### src/rtl/bus_select_arbiter.sv
// N-channel bus arbiter: req/ack handshake, encoded bus_select, bus_switch disable,
// fixed-priority or round-robin selection, bounded hold with preemption.
module bus_select_arbiter #(
  parameter int N_CH     = 4,
  parameter int SEL_W    = $clog2(N_CH),
  parameter int MODE     = 0,
  parameter int HOLD_MAX = 15,
  parameter int CNT_W    = 8
) (
  input  logic              clk,
  input  logic              rst_n,
  input  logic [N_CH-1:0]   req,
  input  logic              bus_switch,
  output logic [N_CH-1:0]   ack,
  output logic [SEL_W-1:0]  bus_select,
  output logic              bus_busy,
  output logic              preempt
);

  // Handshake: a channel holds req high for as long as it wants the bus; ack is
  // the registered grant and the owner keeps the bus until its req is seen low
  // (or a hold timeout preempts it). Every change of owner passes through one
  // cycle with ack == 0.

  typedef enum logic [1:0] {IDLE, GRANT, SWITCH} state_t;

  state_t             state, state_nxt;
  logic [SEL_W-1:0]   owner;
  logic [SEL_W-1:0]   last_owner;
  logic [CNT_W-1:0]   hold_cnt;
  logic               excl_vld;
  logic [SEL_W-1:0]   excl_idx;

  logic [N_CH-1:0]    eligible;
  logic               win_vld;
  logic [SEL_W-1:0]   win_idx;
  logic               do_grant;
  logic               do_preempt;
  logic               others_waiting;
  logic               hold_expired;
  int                 cand;

  // The channel preempted last cycle sits out exactly one arbitration.
  always_comb begin
    eligible = req;
    if (excl_vld) eligible[excl_idx] = 1'b0;
  end

  always_comb begin
    win_vld = 1'b0;
    win_idx = '0;
    cand    = 0;
    for (int i = 0; i < N_CH; i++) begin
      if (MODE == 1) cand = (int'(last_owner) + 1 + i) % N_CH;
      else           cand = i;
      if (!win_vld && eligible[cand]) begin
        win_vld = 1'b1;
        win_idx = SEL_W'(cand);
      end
    end
  end

  assign others_waiting = |(req & ~ack);
  assign hold_expired   = (HOLD_MAX != 0) && (hold_cnt == CNT_W'(HOLD_MAX));

  always_comb begin
    state_nxt  = state;
    do_grant   = 1'b0;
    do_preempt = 1'b0;
    if (bus_switch) begin
      state_nxt = IDLE;
    end else begin
      case (state)
        IDLE: begin
          if (win_vld) begin
            state_nxt = GRANT;
            do_grant  = 1'b1;
          end
        end
        GRANT: begin
          // A release at the timeout edge counts as a plain release.
          if (!req[owner]) begin
            state_nxt = SWITCH;
          end else if (hold_expired && others_waiting) begin
            state_nxt  = SWITCH;
            do_preempt = 1'b1;
          end
        end
        SWITCH: begin
          if (win_vld) begin
            state_nxt = GRANT;
            do_grant  = 1'b1;
          end else begin
            state_nxt = IDLE;
          end
        end
        default: state_nxt = IDLE;
      endcase
    end
  end

  always_ff @(posedge clk or negedge rst_n) begin
    if (!rst_n) begin
      state      <= IDLE;
      ack        <= '0;
      owner      <= '0;
      last_owner <= SEL_W'(N_CH - 1);
      hold_cnt   <= '0;
      preempt    <= 1'b0;
      excl_vld   <= 1'b0;
      excl_idx   <= '0;
    end else begin
      state    <= state_nxt;
      preempt  <= do_preempt;
      excl_vld <= do_preempt;
      excl_idx <= owner;
      if (do_grant) begin
        ack        <= {{(N_CH-1){1'b0}}, 1'b1} << win_idx;
        owner      <= win_idx;
        last_owner <= win_idx;
        hold_cnt   <= CNT_W'(1);
      end else if (state_nxt == GRANT) begin
        if (hold_cnt != {CNT_W{1'b1}}) hold_cnt <= hold_cnt + CNT_W'(1);
      end else begin
        ack      <= '0;
        owner    <= '0;
        hold_cnt <= '0;
      end
    end
  end

  assign bus_select = owner;
  assign bus_busy   = |ack;

endmodule

### config.mk
export PLATFORM = asap7
export DESIGN_NAME = bus_select_arbiter
export DESIGN_NICKNAME = d
export VERILOG_FILES = /design/src/rtl/bus_select_arbiter.sv
export SDC_FILE = /design/constraint.sdc
export NUM_CORES = 1
export LEC_CHECK = 0
export ABC_AREA = 1
export BUFFER_PORTS_ARGS = -buffer_cell BUFx4_ASAP7_75t_R
export CAP_MARGIN = 0
export CORE_ASPECT_RATIO = 0.8
export CORE_UTILIZATION = 25
export CORNER = WC
export DETAILED_ROUTE_END_ITERATION = 8
export PLACE_DENSITY = 0.46
export SKIP_LAST_GASP = 1
export SLEW_MARGIN = 5
export SYNTH_ARGS = -nofsm -noshare
export SYNTH_HDL_FRONTEND = slang
export SYNTH_SLANG_ARGS = --single-unit
### constraint.sdc
# times in ps, capacitances in fF
create_clock -name clk -period 699 [get_ports clk]
set_input_delay 34.95 -clock clk [delete_from_list [all_inputs] [get_ports clk]]
set_output_delay 34.95 -clock clk [all_outputs]
set_load 2 [all_outputs]
==> reports/qor.yml, run 1 <==
timing.critical_path.fanout_max: 10
synth_cells: 122
synth.top_cells.by_area: "DFFASRHQNx1, NAND2x1, INVx1, OAI21x1, NOR2x1"
wl_m2_um: 136
critical-path-top-delay-family: "simple AND/OR/NAND/NOR gates"
num_rows: 26
cts_root_buffer: "BUFx2"
die_w_um: 11.2
drcViolationCount: 0
fmax_ghz: 2.52
timing.critical_path.cells: "NOR3x1 > NAND3x1 > OAI21x1 > NOR2x2 > INVx5 > OAI22x1"
layout-drive-gt1-share: 0.250
boundaryPins: 15
cts_num_sinks: 19
final_critical_path_setup_slack_ps: 303
arr_time_crit_path_ps: 434
hp-start: "bus_switch"
finalSetupViolCount: 0
drt_first_iter_violations: 2
routed_wl_um: 300
hold_slack_ps: 12.4
cp_data_required_time_ps: 736
path_buf_inv: 1
synth_largest_area_cell: "DFFASRHQNx1"
cts_buffer_depth: 2
worst_slew_pin_slew_ps: 131
highest-signal-layer: "M5"
viasPerCell: 5.00
instance_area_after_placement_um2: 20.5
yosysWarningCount: 1
cellPowerDensity_nw_per_um2: 2280
final-hold-violation-count: 0
power.net_switching_uw: 17.5
final.period_utilization: 0.567
detailroute.wirelength.m4_um: 15
die_y_um: 9.33
m3_wirelength_um: 137
power_switching_share: 0.364
grt_start_max_net_pins: 20
core_region_area_um2: 64.1
vias: 1060
post-route-cell-area_um2: 21.1
syn_to_final_growth_pct: 25.6
floorplan_die_area_um2: 104
post-place-cells: 206
r2r_slack_ps: 303
place_congestion: 0.501
final.min_clock_period_ps: 396
crit_path_max_incr_delay_ps: 123
pre_cts_ws_ps: 303
worst_r2r_path_depth: 6
wire_per_inst_um: 1.42
part_of_the_total_power_dissipated_in_the_clock_network: 0.339
worst_hold_path.num_cells: 3
ys_seq_elements: 19
outcome: "finished, final reports clean"
fin_skew_ps: 6.31
drt_pass1_iterations: 2
r2r-start: "hold_cnt[0]$_DFFE_PN0P_"
static-leakage-power_nw: 202
slew_headroom: 0.591
hold-path-endpoint: "bus_select[1]$_DFFE_PN0P_"
timing.setup.tns_ps: 0
worst_setup_path_start_kind: "register"
cts.htree.levels: 1
syn-mean-instance-area_um2: 0.138
report.power.total_uw: 48.1
clk_pin_slew_ps: 54
critPathKind: "reg -> reg"
post-dp-hpwl_um: 243
fin_cells: 212
grt_setup_unrepaired: "false"
nets: 168
clock_latency_ps: 69
power.sequential.fraction: 0.393
endpoint_kind: "register"
max-vdd-ir-drop_uv: 610
post_cts.resized_instances: 0
synth_sequential_area_ratio: 0.429
antenna_left: 0
cts_tree: "built"
numCtsBuffers: 3
cellInternalPower_uw: 30.4
netlist_area_um2: 16.8
finish.utilization: 0.329
yosysTopAreaCellShare: 0.429
layout.filler_cells: 329
max_cap_violations: 0
grt.overflow.total: 0
n_antenna_cell: 0
global_route.usage.total: 0.0387
vias_in_the_first_global_route: 1000
power.combinational.fraction: 0.268
post_cts.repair.setup_buffers: 0
synth.lib_cells_used.distinct: 23
start_util: 0.262
port-buffer-count: 14
class_of_the_tightest_hold_or_removal_check: "in -> reg"
critical_path.reg2reg.endpoint: "ack[3]$_DFFE_PN0P_"
crit_slowest_cell: "DFFASRHQNx1"
first_pass_grt_wire_length_um: 495
maxSlewViolCount: 0
registers in the layout, summed over array words and instances (netlist names):
signal / flops
excl_vld: 1
excl_idx: 2
ack: 4
bus_select: 2
hold_cnt: 8
state: 2
layout make-up:
type,instances,area (µm²),area share
clock buffers,4,0.423,0.0200
inverters,29,1.37,0.0650
multi-input cells,73,8.18,0.388
flip-flops and latches,19,7.20,0.341
well taps,52,1.52,0.0719
tie cells,19,0.831,0.0394
repair buffers,16,1.57,0.0746
worst max-delay path by stage:
stage,cells past startpoint,end,from
floorplan,8,ack[2]$_DFFE_PN0P_,bus_select[0]$_DFFE_PN0P_
global placement,6,hold_cnt[6]$_DFFE_PN0P_,hold_cnt[0]$_DFFE_PN0P_
detailed placement,6,hold_cnt[6]$_DFFE_PN0P_,hold_cnt[0]$_DFFE_PN0P_
CTS,6,ack[3]$_DFFE_PN0P_,hold_cnt[0]$_DFFE_PN0P_
global route,6,ack[3]$_DFFE_PN0P_,hold_cnt[0]$_DFFE_PN0P_
finish,6,ack[3]$_DFFE_PN0P_,hold_cnt[0]$_DFFE_PN0P_
tightest hold or removal path, cell delays in order:
cell     delay [ps]
BUFx4            37
NOR3x1           25
AOI21x1          15
routing by layer:
metal | GRT usage | vias to the layer above
M1 | - | 431
M2 | 0.0954 | 595
M3 | 0.0666 | 22
M4 | 0.0164 | 12
M5 | 0.0113 | 0
M6 | 0 | 0
M7 | 0 | -
Yosys cell counts (all sizes together):
master / number
XNOR2: 1
AO21: 2
NAND3: 3
OAI21: 8
OA21: 6
OR4: 1
AND3: 2
INV: 29
XOR2: 4
AND2: 3
NOR2: 10
AOI211: 1
OAI22: 2
NOR3: 4
TIEHI: 1
AOI21: 5
NAND2: 20
DFFASRHQN: 19
OR3: 1
cells in the final DEF, fill, tap and decap left out:
cell,synthesis,final
AND2x2,3,3
AND3x1,2,2
AO21x1,2,2
AOI211x1,1,1
AOI21x1,5,5
BUFx10,0,1
BUFx2,0,5
BUFx4,0,14
DFFASRHQNx1,19,19
INVx1,27,27
INVx4,1,1
INVx5,1,1
NAND2x1,17,17
NAND2x2,3,3
NAND3x1,3,3
NOR2x1,9,9
NOR2x2,1,1
NOR3x1,4,4
OA21x2,6,6
OAI21x1,8,8
OAI22x1,2,2
OR3x1,1,1
OR4x1,1,1
TIEHIx1,1,19
XNOR2x2,1,1
XOR2x2,4,4
power groups by stage:
stage	clock network [mW]	registers (mW)	logic [mW]
3_3_place_gp	0	0.0194	0.0129
4_1_cts	0.0168	0.0189	0.0131
2_1_floorplan	0	0.0192	0.00930
5_1_grt	0.0175	0.0190	0.0137
6_report	0.0163	0.0189	0.0129
3_5_place_dp	0	0.0194	0.0129
cells by family after synthesis:
kind of cell,synth area share
buffers and inverters,0.0816
XOR/XNOR,0.0477
AO/OA/AOI/OAI,0.165
flip-flops,0.429
other,0.00260
AND/OR/NAND/NOR,0.274
repair_timing:
action / CTS / global route
endpoints found under the setup margin: 0 / 0
hold buffers: 2 / 0
hold endpoints to repair: 19 / 0
Power figures use the tool's default switching activity.
==> run 2: changes to the inputs <==
- PLACE_DENSITY: 0.46 -> 0.47
- clock period: 699 -> 360 ps (I/O delays scaled with it)
==> run 2 against run 1 <==
  * The run now ends with setup timing unresolved
  * Design area rose by 6.9%
  * Clock skew is 0.46 ps higher
  * Power is 86% higher
  * Sequential power is 90% higher
  * Combinational power grew 130%
  * Clock power rose by 48%
  * Count of clock-buffer cells in the layout stayed put
  * Critical endpoint is now hold_cnt[0]$_DFFE_PN0P_
==> reports/qor.yml, run 2 (synthesized netlist as in run 1, its figures left out) <==
worst_slew_pin_slew_ps: 133
cts.htree.levels: 1
power.combinational.fraction: 0.329
final_common_cell: "INVx1"
power.sequential.fraction: 0.401
slew_headroom: 0.585
crit_path_start: "bus_select[0]$_DFFE_PN0P_"
finalSetupViolCount: 10
drcViolationCount: 0
r2r_slack_ps: -12
cts_num_sinks: 19
static-leakage-power_nw: 228
start_util: 0.262
antenna_left: 0
num_rows: 26
endpoint_kind: "register"
die_y_um: 9.33
post-route-cell-area_um2: 22.6
m3_wirelength_um: 149
post-place-cells: 223
global_route.usage.total: 0.0396
layout.cells.most_common_list: "INVx1, BUFx2, DFFASRHQNx1, TIEHIx1, NAND2x1"
port-buffer-count: 14
grt.overflow.total: 0
cts_tree: "built"
timing.critical_path.fanout_max: 4
max_cap_violations: 0
wire_per_inst_um: 1.35
clk_pin_slew_ps: 53
grt_setup_unrepaired: "true"
final.min_clock_period_ps: 372
top_register: "hold_cnt"
r2r-start: "bus_select[0]$_DFFE_PN0P_"
final-hold-violation-count: 0
power_switching_share: 0.386
critPathKind: "reg -> reg"
die_w_um: 11.2
fin_cells: 233
critical_path.reg2reg.endpoint: "hold_cnt[0]$_DFFE_PN0P_"
instance_area_after_placement_um2: 21.8
boundaryPins: 15
viasPerCell: 4.97
fmax_ghz: 2.69
drt_pass1_iterations: 2
detailroute.wirelength.m4_um: 18
cp_data_required_time_ps: 402
post-dp-hpwl_um: 257
floorplan_die_area_um2: 104
maxSlewViolCount: 0
final_critical_path_setup_slack_ps: -12.3
pre_cts_ws_ps: -17.4
core_region_area_um2: 64.1
report.power.total_uw: 89.3
cts_buffer_depth: 2
wl_m2_um: 134
numCtsBuffers: 3
place_congestion: 0.521
drt_first_iter_violations: 8
nets: 189
first_pass_grt_wire_length_um: 516
part_of_the_total_power_dissipated_in_the_clock_network: 0.269
syn_to_final_growth_pct: 34.3
class_of_the_tightest_hold_or_removal_check: "in -> async"
worst_setup_path_start_kind: "register"
arr_time_crit_path_ps: 414
biggest_registers_after_layout: "hold_cnt: 8 flops, ack: 4 flops"
routed_wl_um: 315
cellPowerDensity_nw_per_um2: 3960
power.net_switching_uw: 34.5
outcome: "complete, but fails checks"
fin_skew_ps: 6.77
layout-drive-gt1-share: 0.337
grt_start_max_net_pins: 20
clock_latency_ps: 68
vias: 1159
n_antenna_cell: 0
final.period_utilization: 1.03
cts_root_buffer: "BUFx2"
largest_reg_flops: 8
worst_r2r_path_depth: 8
max-vdd-ir-drop_uv: 1160
vias_in_the_first_global_route: 1102
failed_checks: "setup timing"
highest-signal-layer: "M5"
cellInternalPower_uw: 54.6
-- run 2: changes by cell type in the layout (fill, tap and decap cells not counted) --
cell	previous run	this run
BUFx2	5	24
INVx1	27	26
BUFx10	1	0
BUFx3	0	2
INVx2	0	1
NOR2x1	9	10
-- run 2: critical path: stages (launching register included) --
cell and delay, ps:
DFFASRHQNx1 128, AND2x2 46, OAI21x1 20, NAND2x2 21
OAI21x1 31, BUFx3 40, NOR3x1 18, NOR2x1 21
NAND2x1 19
-- run 2: worst max-delay path by stage --
stage	to	slack [ps]
2_1_floorplan	ack[2]$_DFFE_PN0P_	-9
5_1_grt	hold_cnt[0]$_DFFE_PN0P_	-24
3_3_place_gp	hold_cnt[6]$_DFFE_PN0P_	-9
6_report	hold_cnt[0]$_DFFE_PN0P_	-12
4_1_cts	hold_cnt[0]$_DFFE_PN0P_	-15
3_5_place_dp	ack[2]$_DFFE_PN0P_	-17
-- run 2: timing repair --
action,4_1_cts,5_1_grt
gates cloned,1,0
gates resized for setup,1,2
hold endpoints to repair,20,0
hold buffers,3,0
setup buffers,0,2
pin swaps,1,0
setup endpoints to repair,15,16
-- run 2: cell type report --
class | instances | area [µm²]
Tap cell | 52 | 1.52
Multi-Input combinational cell | 74 | 8.27
Sequential cell | 19 | 7.20
Clock buffer | 4 | 0.292
Timing Repair Buffer | 36 | 3.06
Inverter | 29 | 1.39
Tie cell | 19 | 0.831
Fill cell | 337 | 41.5
-- run 2: per-stage QoR --
stage / setup TNS [ps] / hold WS [ps] / utilization
floorplan: -43.4 / -10.2 / -
detailed placement: -147 / 37.9 / 0.340
global placement: -71.2 / 38.0 / 0.340
global route: -226 / 14.2 / 0.352
finish: -53.0 / 10.4 / 0.352
CTS: -106 / 12.5 / 0.349
-- run 2: metal layers --
metal	GRT usage	vias to the layer above
M3	0.0747	44
M5	0.0133	0
M7	0	-
M4	0.0148	13
M1	-	474
M2	0.0906	628
M6	0	0
-- run 2: power groups by stage --
stage	logic (mW)	clock network [mW]	registers (mW)
after floorplan	0.0179	0	0.0372
after global placement	0.0281	0	0.0369
after detailed placement	0.0281	0	0.0369
after CTS	0.0292	0.0250	0.0359
after global routing	0.0311	0.0261	0.0361
final	0.0294	0.0241	0.0359
==> run 3: changes to the inputs <==
- CAP_MARGIN: 0 -> not set
- CELL_PAD_IN_SITES_DETAIL_PLACEMENT: not set -> 1
- CELL_PAD_IN_SITES_GLOBAL_PLACEMENT: not set -> 2
- PLACE_DENSITY: 0.47 -> 0.62
==> run 3 against run 2 <==
  * The flow still finishes with violations (setup timing)
  * Wire length up 13%
  * Power rose by 8.9%
  * Register-to-register slack gained 4 ps
  * Combinational power increased by 1%
  * Setup slack improved by 4.4 ps
  * Design area is 1.7% higher
  * Flip-flop and latch count unchanged
  * Critical path type unchanged
  * Largest cell class unchanged
  * Largest power group unchanged
==> reports/qor.yml, run 3 (synthesized netlist as in run 1, its figures left out) <==
die_w_um: 11.2
global_route.usage.total: 0.0454
worst_setup_path_start_kind: "register"
max-vdd-ir-drop_uv: 1110
cts.htree.levels: 1
n_antenna_cell: 0
post-dp-hpwl_um: 280
vias_in_the_first_global_route: 1171
floorplan_die_area_um2: 104
grt.overflow.total: 0
class_of_the_tightest_hold_or_removal_check: "in -> async"
hold_slack_ps: 10.4
worst_slew_pin_slew_ps: 136
grt_setup_unrepaired: "true"
cts_root_buffer: "BUFx2"
grt_start_max_net_pins: 20
fmax_ghz: 2.72
detailroute.wirelength.m4_um: 13
wire_per_inst_um: 1.52
cellPowerDensity_nw_per_um2: 4240
r2r_slack_ps: -8
max_cap_violations: 0
cts_num_sinks: 19
cp_data_required_time_ps: 401
critical_path.reg2reg.endpoint: "ack[3]$_DFFE_PN0P_"
static-leakage-power_nw: 241
outcome: "complete, but fails checks"
final-seq-area_um2: 7.20
timing.critical_path.fanout_max: 6
worst_r2r_path_depth: 7
top_register: "hold_cnt"
drcViolationCount: 0
first_pass_grt_wire_length_um: 577
clk_pin_slew_ps: 55
pre_cts_ws_ps: -17.8
syn_to_final_growth_pct: 36.6
multiInputGateArea_um2: 8.33
cts_tree: "built"
start_util: 0.262
nets: 191
routed_wl_um: 357
maxSlewViolCount: 0
arr_time_crit_path_ps: 409
viasPerCell: 5.17
endpoint_kind: "register"
layout-drive-gt1-share: 0.361
vias: 1214
port-buffer-count: 14
finalSetupViolCount: 7
critPathKind: "reg -> reg"
m3_wirelength_um: 164
fin_skew_ps: 6.74
failed_checks: "setup timing"
antenna_left: 0
numCtsBuffers: 3
clock_latency_ps: 69
die_y_um: 9.33
final-hold-violation-count: 0
crit_path_start: "bus_select[0]$_DFFE_PN0P_"
num_rows: 26
r2r-start: "bus_select[0]$_DFFE_PN0P_"
report.power.total_uw: 97.3
wl_m2_um: 162
biggest_registers_after_layout: "hold_cnt: 8 flops, ack: 4 flops"
place_congestion: 0.566
drt_pass1_iterations: 2
core_region_area_um2: 64.1
layout.cells.most_common_list: "INVx1, BUFx2, DFFASRHQNx1, TIEHIx1, NAND2x1"
slew_headroom: 0.574
final_critical_path_setup_slack_ps: -7.86
largest_reg_flops: 8
cts_buffer_depth: 2
timing.setup.tns_ps: -33.3
final.period_utilization: 1.02
final.min_clock_period_ps: 368
final_common_cell: "INVx1"
boundaryPins: 15
drt_first_iter_violations: 16
layout.filler_cells: 403
-- run 3: cell count changes in the layout (fill, tap and decap cells not counted), sizes merged --
cell  previous run  this run
BUF             40        42
-- run 3: metal layers --
layer,vias up,part of all wire,track usage
M1,478,-,-
M2,685,0.45,0.111
M3,36,0.46,0.0804
M4,15,0.036,0.0105
M5,0,0.045,0.0202
M6,0,0,0
M7,-,0,0
-- run 3: critical path, cell delays in order (launching register included) --
cell,delay (ps)
DFFASRHQNx1,128
AND2x2,45
OAI21x1,20
NAND2x2,21
OAI21x1,31
NOR2x2,43
INVx5,27
OAI22x1,24
-- run 3: worst max path at each step --
stage / to / slack (ps) / depth (start not counted)
6_report: ack[3]$_DFFE_PN0P_ / -8 / 7
5_1_grt: ack[2]$_DFFE_PN0P_ / -22 / 7
4_1_cts: ack[3]$_DFFE_PN0P_ / -9 / 7
3_5_place_dp: ack[3]$_DFFE_PN0P_ / -18 / 7
3_3_place_gp: ack[2]$_DFFE_PN0P_ / -11 / 7
2_1_floorplan: ack[2]$_DFFE_PN0P_ / -9 / 8
-- run 3: per-stage QoR --
step / utilization / area [µm²] / instances
finish: 0.358 / 22.9 / 235
global route: 0.358 / 22.9 / 235
CTS: 0.355 / 22.7 / 233
detailed placement: 0.341 / 21.8 / 224
global placement: 0.341 / 21.8 / 224
floorplan: - / 17.6 / 140
-- run 3: what timing repair did --
action                                 CTS  global route
gates cloned                             1             0
setup buffers                            1             2
pin swaps                                4             9
resized for setup                        3             5
setup endpoints to repair               15            16
hold buffers                             3             0
endpoints found under the hold margin   20             0
-- run 3: power by group --
group          internal, mW  switching, mW  leakage, nW
sequential           0.0335        0.00231         36.7
combinational        0.0122         0.0174          197
clock                0.0158         0.0158         7.07
-- run 3: cell type report --
| cell class | instances | share of cell area |
|---|---|---|
| clock buffers | 4 | 0.0184 |
| tie cells | 19 | 0.0362 |
| multi-input cells | 74 | 0.363 |
| repair buffers | 38 | 0.141 |
| inverters | 29 | 0.0616 |
| well taps | 52 | 0.0661 |
| flip-flops and latches | 19 | 0.314 |
